--- src/rtl/mfp_ahb_ip_ctrl.sv ---
// AHB-Lite control bank for the image-processing pipeline.
// Snapshots per-channel control words on GO and tracks the job.
module mfp_ahb_ip_ctrl #(
  parameter int NUM_CH = 4,
  parameter int CTRL_W = 8,
  parameter int CNT_W  = 8
) (
  input  logic                     HCLK,
  input  logic                     HRESET,
  input  logic [7:0]               HADDR,
  input  logic [1:0]               HTRANS,
  input  logic                     HWRITE,
  input  logic                     HSEL,
  input  logic [31:0]              HWDATA,
  output logic [31:0]              HRDATA,
  output logic [NUM_CH*CTRL_W-1:0] IP_CTRL,
  output logic                     IP_START,
  input  logic                     IP_DONE,
  output logic                     IP_BUSY,
  output logic                     IRQ
);

  typedef enum logic [1:0] {
    S_IDLE,
    S_LAUNCH,
    S_WAIT
  } state_t;

  localparam logic [5:0] IDX_CMD  = 6'h10;
  localparam logic [5:0] IDX_STAT = 6'h11;
  localparam logic [5:0] IDX_TMO  = 6'h12;

  state_t            r_state;
  logic              r_we;
  logic              r_re;
  logic [5:0]        r_idx;
  logic [CTRL_W-1:0] r_ctrl [NUM_CH];
  logic [15:0]       r_timeout;
  logic [15:0]       r_wcnt;
  logic [CNT_W-1:0]  r_jobs;
  logic              r_done;
  logic              r_tmo;
  logic              r_ovr;
  logic              r_start;

  logic              w_cmd_wr;
  logic              w_stat_wr;
  logic              w_go;
  logic              w_abort;
  logic [3:1]        w_clr;
  logic              w_in_wait;
  logic              w_set_done;
  logic              w_set_tmo;
  logic              w_set_ovr;
  logic [31:0]       w_rdata;
  logic              w_unused;

  assign w_cmd_wr   = r_we && (r_idx == IDX_CMD);
  assign w_stat_wr  = r_we && (r_idx == IDX_STAT);
  assign w_go       = w_cmd_wr & HWDATA[0];
  assign w_abort    = w_cmd_wr & HWDATA[1];
  assign w_clr      = w_stat_wr ? HWDATA[3:1] : 3'b000;
  assign w_in_wait  = (r_state == S_WAIT);
  assign w_set_done = w_in_wait & IP_DONE;
  assign w_set_tmo  = w_in_wait & ~IP_DONE
                    & (r_timeout != 16'd0)
                    & (r_wcnt == r_timeout - 16'd1);
  assign w_set_ovr  = w_go & (r_state != S_IDLE);
  assign w_unused   = ^{HADDR[1:0], HWDATA};

  always_ff @(posedge HCLK) begin
    if (HRESET) begin
      r_we  <= 1'b0;
      r_re  <= 1'b0;
      r_idx <= '0;
    end else begin
      r_we  <= HSEL & HWRITE & (HTRANS != 2'b00);
      r_re  <= HSEL & ~HWRITE & (HTRANS != 2'b00);
      r_idx <= HADDR[7:2];
    end
  end

  always_ff @(posedge HCLK) begin
    if (HRESET) begin
      for (int i = 0; i < NUM_CH; i++) r_ctrl[i] <= '0;
      r_timeout <= '0;
    end else if (r_we) begin
      for (int i = 0; i < NUM_CH; i++)
        if (r_idx == 6'(i)) r_ctrl[i] <= HWDATA[CTRL_W-1:0];
      if (r_idx == IDX_TMO) r_timeout <= HWDATA[15:0];
    end
  end

  // Hardware flag sets win over a W1C clear at the same edge
  always_ff @(posedge HCLK) begin
    if (HRESET) begin
      r_state <= S_IDLE;
      r_start <= 1'b0;
      IP_CTRL <= '0;
      r_wcnt  <= '0;
      r_jobs  <= '0;
      r_done  <= 1'b0;
      r_tmo   <= 1'b0;
      r_ovr   <= 1'b0;
    end else begin
      r_start <= 1'b0;
      r_done  <= (r_done & ~w_clr[1]) | w_set_done;
      r_tmo   <= (r_tmo & ~w_clr[2]) | w_set_tmo;
      r_ovr   <= (r_ovr & ~w_clr[3]) | w_set_ovr;
      unique case (r_state)
        S_IDLE: begin
          if (w_go) begin
            r_state <= S_LAUNCH;
            r_start <= 1'b1;
            for (int i = 0; i < NUM_CH; i++)
              IP_CTRL[i*CTRL_W +: CTRL_W] <= r_ctrl[i];
          end
        end
        S_LAUNCH: begin
          r_state <= S_WAIT;
          r_wcnt  <= '0;
        end
        S_WAIT: begin
          r_wcnt <= r_wcnt + 16'd1;
          if (IP_DONE) begin
            r_state <= S_IDLE;
            r_jobs  <= r_jobs + CNT_W'(1);
          end else if (w_set_tmo | w_abort) begin
            r_state <= S_IDLE;
          end
        end
        default: r_state <= S_IDLE;
      endcase
    end
  end

  always_comb begin
    w_rdata = '0;
    if (r_re) begin
      for (int i = 0; i < NUM_CH; i++)
        if (r_idx == 6'(i)) w_rdata = 32'(r_ctrl[i]);
      if (r_idx == IDX_STAT) begin
        w_rdata[0]            = IP_BUSY;
        w_rdata[1]            = r_done;
        w_rdata[2]            = r_tmo;
        w_rdata[3]            = r_ovr;
        w_rdata[8 +: CNT_W]   = r_jobs;
      end
      if (r_idx == IDX_TMO) w_rdata[15:0] = r_timeout;
    end
  end

  assign HRDATA   = w_rdata;
  assign IP_START = r_start;
  assign IP_BUSY  = (r_state != S_IDLE);
  assign IRQ      = r_done | r_tmo;

endmodule

--- config.mk ---
export PLATFORM = ihp-sg13g2
export DESIGN_NAME = mfp_ahb_ip_ctrl
export DESIGN_NICKNAME = d
export VERILOG_FILES = /design/src/rtl/mfp_ahb_ip_ctrl.sv
export SDC_FILE = /design/constraint.sdc
export NUM_CORES = 1
export LEC_CHECK = 0
export ABC_AREA = 1
export BUFFER_PORTS_ARGS = -buffer_cell sg13g2_buf_2
export CORE_UTILIZATION = 45
export DETAILED_ROUTE_END_ITERATION = 16
export PLACE_DENSITY = 0.69
export SLEW_MARGIN = 20
export SYNTH_ARGS = -nofsm -noshare
export SYNTH_HDL_FRONTEND = slang
export SYNTH_SLANG_ARGS = --single-unit
export TNS_END_PERCENT = 5
--- constraint.sdc ---
create_clock -name HCLK -period 1.65 [get_ports HCLK]
set_clock_uncertainty 0.1 [all_clocks]
set_input_delay 0.2475 -clock HCLK [delete_from_list [all_inputs] [get_ports HCLK]]
set_output_delay 0.2475 -clock HCLK [all_outputs]
set_load 0.1 [all_outputs]
# Word-level counts from Yosys, hierarchy flattened
# Memories as Yosys holds them, arrays and structs flattened.
# Index checks and enable logic that the tools add are counted.
# word_totals
out_inout_bits	67
input_bits	47
register_bits	86
mem_count	1
ram_bits	32
word_cells	106
# memory_table
memory	depth	word_bits	read_ports	rd_ports_with_merged_regs	wr	line_no	text
r_ctrl	4	8	4	0	4	37	logic [CTRL_W-1:0] r_ctrl [NUM_CH];
# classes
n_eq_ne	11
muxes	37
addsub	3
n_reduce_logical	13
bitwise	29
# op_table
operator	n
$mux W32	4
$mux W8	6
$pmux W16 S2	1
$mux W1	19
$eq A6 B5 Y1 const B	3
$add A16 B1 Y16 const B	1
$eq A16 B16 Y1	1
$mux W16	1
$reduce_bool A16 Y1	1
$sub A16 B1 Y16 const B	1
$and A1 B1 Y1	14
$eq A6 B2 Y1 const B	2
$or A1 B1 Y1	9
$add A8 B1 Y8 const B	1
$reduce_and A2 Y1	4
$eq A6 B1 Y1 const B	1
$logic_not A6 Y1	1
$mux W2	3
$not A1 Y1	6
$pmux W2 S3	1
$reduce_bool A2 Y1	3
$mux W4	1
$mux W3	1
$ne A3 B2 Y1 const B	1
other kinds (6)	7

# Depth between registers and ports, before layout
# Gate-level depths: netlist (run 1).
# depth
ltp_word	8
depth_mapped	20
ltp_nobuf	20

# Worst setup path before layout (run 1)
# No wires, ideal clock.
# synth_timing
path_type	register to output
from	register r_idx[1]
to	output port HRDATA[6]
stages_incl_launch_ff	8
t_arrival_ns	1.442
path_slack_ns	-0.139
n_path_buf	1
required_ns	1.302
path_cell_list	dfrbpq_1 > inv_1 > nor3_1 > nand2_1 > nor2_1 > buf_1 > a22oi_1 > a21oi_1
# synth_via
elab_chain_cells	7
elab_cells_between_ends	11
cone_classes	4 x eq/ne; 6 x mux; 1 x reduce/logical
# synth_rtl
item	line_no	text
start: declaration	36	logic [5:0] r_idx;
start signal: assignment	79	r_idx <= HADDR[7:2];
$logic_not A6 Y1	141	if (r_idx == 6'(i)) w_rdata = 32'(r_ctrl[i]);
$mux W8	141	
$mux W32 (3 in series)	141	
$mux W16 *	149	if (r_idx == IDX_TMO) w_rdata[15:0] = r_timeout;
$mux W32 *	139	if (r_re) begin
end: declaration	15	output logic [31:0] HRDATA,
# Every way passes the cells marked *; elsewhere a longest branch is shown, timed or not.

# Worst setup path after layout (run 1)
# layout_timing
from	register r_idx[1]
to	output port HRDATA[4]
# Same word-level chain as after synthesis.

==> results of run 1 <==
## synth_stat cells, drive strengths merged
cell	number	area share, %
dfrbpq	118	54
nand2	104	7.3
inv	95	5.0
nor2	84	6.0
o21ai	71	6.0
a21oi	64	5.5
buf	43	3.3
nor3	34	3.1
a22oi	20	2.0
nand3	15	1.3
nor2b	15	1.3
xnor2	11	1.5
a221oi	10	1.4
a21o	5	0.59
nand4	3	0.31
nor4	3	0.31
xor2	3	0.41
and2	2	0.17
and3	2	0.24
nand2b	1	0.14
or2	1	0.085
tiehi	1	0.068
tielo	1	0.068
## routing by layer
metal | share of wire (%) | GRT usage [%]
Metal5 | 0 | 0
Metal4 | 3.1 | 0
Metal3 | 47 | 14.2
Metal2 | 50 | 19.7
## flip-flops by register name, summed over array words and instances (netlist names)
name / flops
IP_CTRL: 32
r_ctrl: 32
r_timeout: 16
r_wcnt: 16
r_jobs: 8
r_idx: 6
r_state: 2
IP_START: 1
r_done: 1
r_ovr: 1
r_re: 1
r_tmo: 1
r_we: 1
## worst max path at each step
stage,start,end,slack (ps),depth (start not counted)
after floorplan,r_idx[1]$_SDFF_PP0_,HRDATA[7],-140,7
after global placement,r_timeout[0]$_SDFFE_PP0P_,r_state[1]$_SDFFE_PP0P_,-60,16
after detailed placement,r_timeout[0]$_SDFFE_PP0P_,r_state[1]$_SDFFE_PP0P_,-80,16
after CTS,r_idx[1]$_SDFF_PP0_,HRDATA[7],-170,9
after global routing,r_idx[1]$_SDFF_PP0_,HRDATA[4],-290,9
final,r_idx[1]$_SDFF_PP0_,HRDATA[4],-200,9
## layout make-up
type,count,area (um2)
inverters,95,548
flip-flops and latches,118,5780
repair buffers,197,2460
clock buffers,49,1500
tie cells,134,973
fillers,1125,7740
clock inverters,10,54.4
multi-input cells,448,4160
## critical path, cell delays in order (launching register included)
cell      delay (ps)
dfrbpq_2         190
inv_2             30
nor3_2           130
nand2_2          100
nor2_2           170
inv_4             80
nor2_1            80
a221oi_1          80
a21oi_2          140
buf_16           130
## timing repair
| item | 4_1_cts | 5_1_grt |
|---|---|---|
| pin swaps | 3 | 8 |
| hold buffers | 21 | 0 |
| setup endpoints to repair | 21 | 53 |
| hold endpoints to repair | 19 | 0 |
| setup buffers | 1 | 2 |
| resized for setup | 35 | 31 |
## through the flow
| stage | total power, mW | instances | setup WS [ps] |
|---|---|---|---|
| global placement | 4.18 | 968 | -64.1 |
| CTS | 8.23 | 1049 | -169 |
| finish | 8.21 | 1051 | -196 |
| detailed placement | 4.18 | 968 | -78.0 |
| global route | 8.43 | 1051 | -294 |
| floorplan | 4.12 | 838 | -139 |
## logic make-up (layout without fill, tap and decap cells)
logic type | count (synthesis) | after routing | synth area share, %
simple gates | 264 | 264 | 20.1
compound gates | 170 | 170 | 15.5
buf+inv | 138 | 351 | 8.24
flops | 118 | 118 | 54.1
xor+xnor | 14 | 14 | 1.90
other cells | 2 | 134 | 0.136
## power by group
part / total, mW / internal (mW) / switching, mW
logic: 0.298 / 0.0832 / 0.215
registers: 3.90 / 3.90 / 0.00694
clock network: 4.01 / 2.89 / 1.12
==> results.tsv, run 1 <==
metric	value	unit
max-fanout violation count	1	
most frequent cells in the layout	tiehi, dfrbpq_1, inv_1	
post-synthesis register bit count	118	
crit path capture type	output port	
Detailed Route Iter0 Violations	249	
setup ws final	-196	ps
Slew HR	84.1	%
unrepaired setup endpoints after global routing	yes	
HPWL Detailed	16600	um
Max VDD drop	6.13	mV
die height	189	um
num rows	40	
nets@finish	1090	
Post-Route Utilization	66.7	%
Pre-antenna DRT Iters	4	
leakage	608	nW
Area Growth Syn to Fin	44.9	%
Tcrit/Tclk final	112	%
max-cap violations	0	
most common cell after layout, fill and taps aside	tiehi	
CTS tree	done	
Final Cell Area	15500	um2
Num CTS Buffers	49	
class of the worst hold path	input pin to flop	
vias in the first global route	5478	
Final Hold Viols	0	
synth warn	1	
Starting Density	46.0	%
DR vias	5341	
final wirelength	21900	um
total gr overflow	0	
reg2reg path depth	16	
worst slew pin tran	399	ps
violated checks	fanout limit, setup timing	
initial antenna violation count	0	
TNS Setup	-2210	ps
Clock Path Buffers	3	
Gate Count Post-Synth	706	
area of the die	35800	um2
Routability Congestion	0.508	
Worst setup SP type	flop	
Cell Pwr Density	530	nW/um2
WHS	70.8	ps
vias per cell	5.08	
Metal3 WL post-DR	10200	um
outcome	complete, but fails checks	
register-to-register setup slack	-70	ps
fin crit period	1850	ps
Port Buffers	79	
Worst Hold End	r_jobs[0]$_SDFFE_PP0P_	
hold-critical path depth	5	
share of cells above drive strength 1	20.7	%
CTS clk-pin slew, worst paths	20	ps
crit path DAT	1500	ps
Final setup viols	18	
Metal2 wire length	11100	um
Post-route DRC	0	
max-slew violations	0	
Core Region	23200	um2
first-pass GRT wire length	34400	um
average cell area after synthesis	15.1	um2
Netlist Area Pre-Place	10700	um2
Critical R2R Launch	r_timeout[1]$_SDFFE_PP0P_	
largest net degree at the start of global routing	17	
HP Start	IP_DONE	
tap cells	0	
antenna-violating nets left	0	
routed length per instance	20.9	um
clk sinks	118	
Die Width	189	um
ANT cells	0	
GR Util All Layers	8.34	%
WL Metal4	682	um
Critical Path RT	1300	ps
Critical Path Fanout Max	5	
Yosys cell types	30	
Clock Tree Root	buf_8	
Setup CP Type	flop to output port	
post-synthesis sequential area ratio	54.1	%
Worst R2R End	r_state[1]$_SDFFE_PP0P_	
clock latency on the worst-skew pair	370	ps
Post-DP Area	13200	um2
H-tree Lvls	5	
Ports	114	
fmax	542	MHz
Note: power is estimated with default switching activity, not from simulation.
==> inputs of run 2 (changes only) <==
PLACE_DENSITY = 0.73   (was 0.69)
==> run 2 against run 1 <==
Against the previous run:
- the run still ends with fanout limit, setup timing unresolved
- critical path type unchanged
- first-iteration DRC count up 8.4%
- utilization about the same
- clock power about the same
- count of clock-buffer cells in the layout did not move
- flip-flop and latch count is the same
- largest cell class unchanged
- total power up 0.33%
- sequential power hardly changed
- non-clock buffer count increased by 7
==> results.tsv, run 2 (synthesis results as in run 1) <==
metric	value	unit	change
num rows	40		unchanged
leakage	601	nW	was 608 nW
initial antenna violation count	0		unchanged
final wirelength	23300	um	was 21900 um
area of the die	35800	um2	unchanged
total gr overflow	0		unchanged
share of cells above drive strength 1	21.0	%	was 20.7%
violated checks	fanout limit, setup timing		unchanged
most common cell after layout, fill and taps aside	tiehi		unchanged
crit path DAT	1440	ps	was 1500 ps
Post-Place Cells	969		was 968
unrepaired setup endpoints after global routing	yes		unchanged
Cell Pwr Density	532	nW/um2	was 530 nW/um2
HPWL Detailed	16700	um	was 16600 um
worst slew pin tran	374	ps	was 399 ps
Detailed Route Iter0 Violations	270		was 249
outcome	complete, but fails checks		unchanged
Area Growth Syn to Fin	44.9	%	about the same
TNS Setup	-1480	ps	was -2210 ps
Final Cell Area	15500	um2	about the same
critical path cell sequence	inv_1, nor3_2, nand2_2, nor2_2, inv_2, nor2_1, a221oi_1, a21oi_2, buf_16		was inv_2, nor3_2, nand2_2, nor2_2, inv_4, nor2_1, a221oi_1, a21oi_2, buf_16
pre-CTS setup slack	-89.6	ps	was -78.0 ps
Clock Path Buffers	3		unchanged
CP max stage cell	dfrbpq_1		was dfrbpq_2
max-fanout violation count	1		unchanged
H-tree Lvls	5		unchanged
Setup CP Type	flop to output port		unchanged
most frequent cells in the layout	tiehi, dfrbpq_1, inv_1		unchanged
clock latency on the worst-skew pair	370	ps	about the same
fin crit period	1790	ps	was 1850 ps
Final Hold Viols	0		unchanged
Clock Tree Root	buf_8		unchanged
Port Buffers	79		unchanged
Tcrit/Tclk final	109	%	was 112%
Pre-antenna DRT Iters	4		unchanged
antenna-violating nets left	0		unchanged
Num CTS Buffers	49		unchanged
vias per cell	5.24		was 5.08
Max VDD drop	19.4	mV	was 6.13 mV
fin cells	1058		was 1051
max-slew violations	0		unchanged
Worst setup SP type	flop		unchanged
CP bufs+invs	3		unchanged
setup ws final	-141	ps	was -196 ps
vias in the first global route	5470		was 5478
Final setup viols	18		unchanged
CTS tree	done		unchanged
Post-DP Area	13200	um2	about the same
Post-route DRC	0		unchanged
Critical Path Fanout Max	5		unchanged
routed length per instance	22.0	um	was 20.9 um
WHS	79.1	ps	was 70.8 ps
nets@finish	1097		was 1090
Routability Congestion	0.502		was 0.508
Critical Path RT	1300	ps	about the same
Core Region	23200	um2	unchanged
CTS clk-pin slew, worst paths	20	ps	about the same
ANT cells	0		unchanged
Top Registers	IP_CTRL (32), r_ctrl (32)		unchanged
class of the worst hold path	input pin to flop		unchanged
clk sinks	118		unchanged
Slew HR	85.1	%	was 84.1%
crit-path max cell delay	180	ps	was 190 ps
# fillers	1143		was 1125
fmax	558	MHz	was 542 MHz
GR Util All Layers	8.92	%	was 8.34%
cell family with most CP delay	simple AND/OR/NAND/NOR gates		unchanged
Die Width	189	um	unchanged
first-pass GRT wire length	36500	um	was 34400 um
DR vias	5539		was 5341
largest net degree at the start of global routing	17		unchanged
max-cap violations	0		unchanged
Starting Density	46.0	%	unchanged
Ports	114		unchanged
crit path capture type	output port		unchanged
tap cells	0		unchanged
die height	189	um	unchanged
## run 2: cell types whose count changed in the layout (fill, tap and decap cells not counted), sizes merged
cell and delta:
dlygate4sd2 +1, buf +6
## run 2: path summary, 6_finish.rpt
path,startpoint,to,slack [ps],cells past startpoint
setup / recovery,r_idx[1]$_SDFF_PP0_,HRDATA[4],-140,9
hold reg to reg,r_wcnt[15]$_SDFFE_PP0P_,r_wcnt[15]$_SDFFE_PP0P_,170,1
setup reg to reg,r_timeout[1]$_SDFFE_PP0P_,r_state[1]$_SDFFE_PP0P_,-80,16
hold / removal,HWDATA[4],r_ctrl[0][4]$_SDFFCE_PN0P_,80,3
## run 2: timing repair
item | in CTS | in global routing
hold endpoints to repair | 19 | 0
cloned | 0 | 0
hold buffers | 22 | 0
pin swaps | 5 | 2
resized for setup | 42 | 25
setup buffers | 8 | 0
endpoints found under the setup margin | 20 | 28
## run 2: cell type report
class / instances / area (um2) / share of cell area, %
sequential: 118 / 5790 / 37.4
multi-input combinational: 448 / 4170 / 26.9
timing repair buffer: 204 / 2450 / 15.8
clock buffer: 49 / 1500 / 9.71
tie: 134 / 973 / 6.28
inverter: 95 / 544 / 3.51
clock inverter: 10 / 54.4 / 0.351
## run 2: power breakdown
part           internal [mW]  switching (mW)
logic                 0.0864           0.219
clock network           2.89            1.14
registers               3.90         0.00712
total                   6.87            1.37
## run 2: routing by layer
metal / global-route usage (%) / wire [um] / up-vias
Metal3: 13.9 / 9920 / 124
Metal4: 0 / 821 / 0
Metal2: 22.8 / 12600 / 2440
Metal5: 0 / 0 / -
Metal1: - / - / 2975
## run 2: worst min-delay path, cell delays in order
cell	delay (ps)
buf_2	60
inv_1	120
o21ai_1	90
## run 2: through the flow
step / utilization (%) / total power [mW]
6_report: 66.7 / 8.24
5_1_grt: 66.7 / 8.46
4_1_cts: 66.3 / 8.25
3_5_place_dp: 57.0 / 4.18
3_3_place_gp: 57.0 / 4.18
2_1_floorplan: - / 4.12
==> inputs of run 3 (changes only) <==
RECOVER_POWER = 25   (was default)
==> run 3 against run 2 <==
Against the previous run:
- first-iteration DRC count grew 2.2%
- die area is the same
- count of clock-buffer cells in the layout is the same
- largest cell class unchanged
- global-route usage is the same
- the flow still finishes with violations (fanout limit, setup timing)
- total power is essentially flat
- sequential power is essentially flat
- non-clock buffer count is the same
==> results.tsv, run 3 (synthesis results as in run 1) <==
metric	value	unit	change
setup ws final	-136	ps	was -141 ps
H-tree Lvls	5		unchanged
Die Width	189	um	unchanged
switching share of power	16.6	%	about the same
crit-path max cell delay	180	ps	about the same
largest net degree at the start of global routing	17		unchanged
initial antenna violation count	0		unchanged
fin crit period	1790	ps	about the same
Clock Path Buffers	3		unchanged
Slew HR	82.7	%	was 85.1%
violated checks	fanout limit, setup timing		unchanged
nets@finish	1097		unchanged
die height	189	um	unchanged
class of the worst hold path	input pin to flop		unchanged
clock latency on the worst-skew pair	370	ps	about the same
Final setup viols	18		unchanged
leakage	601	nW	about the same
final wirelength	23300	um	about the same
Crit. path cell count	9		unchanged
Worst setup SP type	flop		unchanged
max-cap violations	0		unchanged
Top Registers	IP_CTRL (32), r_ctrl (32)		unchanged
register-to-register setup slack	-70	ps	was -80 ps
Clock power frac	48.9	%	about the same
Routability Congestion	0.502		unchanged
CTS clk-pin slew, worst paths	20	ps	about the same
Setup CP Type	flop to output port		unchanged
Num CTS Buffers	49		unchanged
most common cell after layout, fill and taps aside	tiehi		unchanged
CTS tree	done		unchanged
Post-Place Cells	969		unchanged
Port Buffers	79		unchanged
cell family with most CP delay	simple AND/OR/NAND/NOR gates		unchanged
antenna-violating nets left	0		unchanged
CP max stage cell	dfrbpq_1		unchanged
num rows	40		unchanged
DR vias	5540		was 5539
Core Region	23200	um2	unchanged
max-slew violations	0		unchanged
critical path cell sequence	inv_1, nor3_2, nand2_2, nor2_2, inv_2, nor2_1, a221oi_1, a21oi_2, buf_16		unchanged
Cell Pwr Density	533	nW/um2	was 532 nW/um2
combinational share of power	3.7	%	about the same
vias per cell	5.24		about the same
crit path capture type	output port		unchanged
Final Hold Viols	0		unchanged
tap cells	0		unchanged
Ports	114		unchanged
CP bufs+invs	3		unchanged
worst slew pin tran	434	ps	was 374 ps
routed length per instance	22.0	um	about the same
reg2reg path depth	16		unchanged
unrepaired setup endpoints after global routing	yes		unchanged
Psw	1.37	mW	about the same
clk sinks	118		unchanged
outcome	complete, but fails checks		unchanged
fmax	560	MHz	was 558 MHz
most frequent cells in the layout	tiehi, dfrbpq_1, buf_1		was tiehi, dfrbpq_1, inv_1
Overall Power	8.23	mW	was 8.24 mW
Area Growth Syn to Fin	44.5	%	was 44.9%
Max VDD drop	19.4	mV	about the same
Int Power	6.87	mW	about the same
share of cells above drive strength 1	18.8	%	was 21.0%
Detailed Route Iter0 Violations	276		was 270
Post-route DRC	0		unchanged
vias in the first global route	5470		unchanged
total gr overflow	0		unchanged
GR Util All Layers	8.92	%	unchanged
Tcrit/Tclk final	108	%	was 109%
Critical Path Fanout Max	5		unchanged
hold-critical path depth	3		unchanged
TNS Setup	-1430	ps	was -1480 ps
max-fanout violation count	1		unchanged
area of the die	35800	um2	unchanged
WHS	77.3	ps	was 79.1 ps
fin cells	1058		unchanged
Critical Path RT	1300	ps	about the same
HPWL Detailed	16700	um	unchanged
Clock Tree Root	buf_8		unchanged
pre-CTS setup slack	-89.6	ps	unchanged
first-pass GRT wire length	36500	um	unchanged
ANT cells	0		unchanged
Seq pwr share	47.4	%	about the same
crit path DAT	1440	ps	about the same
Pre-antenna DRT Iters	4		unchanged
Starting Density	46.0	%	unchanged
[run 3: routing by layer]
layer | part of all wire (%) | track usage, % | vias up | routed length (um)
Metal1 | - | - | 2971 | -
Metal2 | 54 | 22.8 | 2427 | 12500
Metal3 | 42 | 13.9 | 140 | 9860
Metal4 | 3.8 | 0 | 2 | 889
Metal5 | 0.11 | 0 | - | 26
[run 3: final timing paths]
kind / startpoint / end
worst max-delay path: r_idx[1]$_SDFF_PP0_ / HRDATA[4]
worst min-delay path: HWDATA[4] / r_ctrl[0][4]$_SDFFCE_PN0P_
worst max register to register: r_timeout[1]$_SDFFE_PP0P_ / r_state[1]$_SDFFE_PP0P_
worst min register to register: r_wcnt[15]$_SDFFE_PP0P_ / r_wcnt[15]$_SDFFE_PP0P_
[run 3: cell type report]
class / count / area (um2)
tie: 134 / 973
multi-input combinational: 448 / 4170
timing repair buffer: 204 / 2420
clock inverter: 10 / 54.4
fill: 1152 / 7780
clock buffer: 49 / 1500
sequential: 118 / 5790
inverter: 95 / 541
[run 3: worst min-delay path: stages]
cell and delay (ps):
buf_2 60, inv_1 120, o21ai_1 90
[run 3: repair_timing]
| action | CTS | global route |
|---|---|---|
| setup buffers | 8 | 0 |
| pin swaps | 5 | 2 |
| resized for setup | 42 | 25 |
| endpoints found under the setup margin | 20 | 28 |
| hold endpoints to repair | 19 | 0 |
| hold buffers | 22 | 0 |
[run 3: power by group through the flow]
stage / sequential, mW / clock [mW] / combinational, mW
after global routing: 3.90 / 4.22 / 0.331
after CTS: 3.90 / 4.06 / 0.292
after global placement: 3.93 / 0 / 0.249
after floorplan: 3.94 / 0 / 0.182
final: 3.90 / 4.03 / 0.304
after detailed placement: 3.93 / 0 / 0.252
[run 3: stage by stage]
stage               area [um2]  util, %
finish                   15400     66.5
global route             15400     66.5
CTS                      15400     66.3
detailed placement       13200     57.0
global placement         13200     57.0
floorplan                11600        -
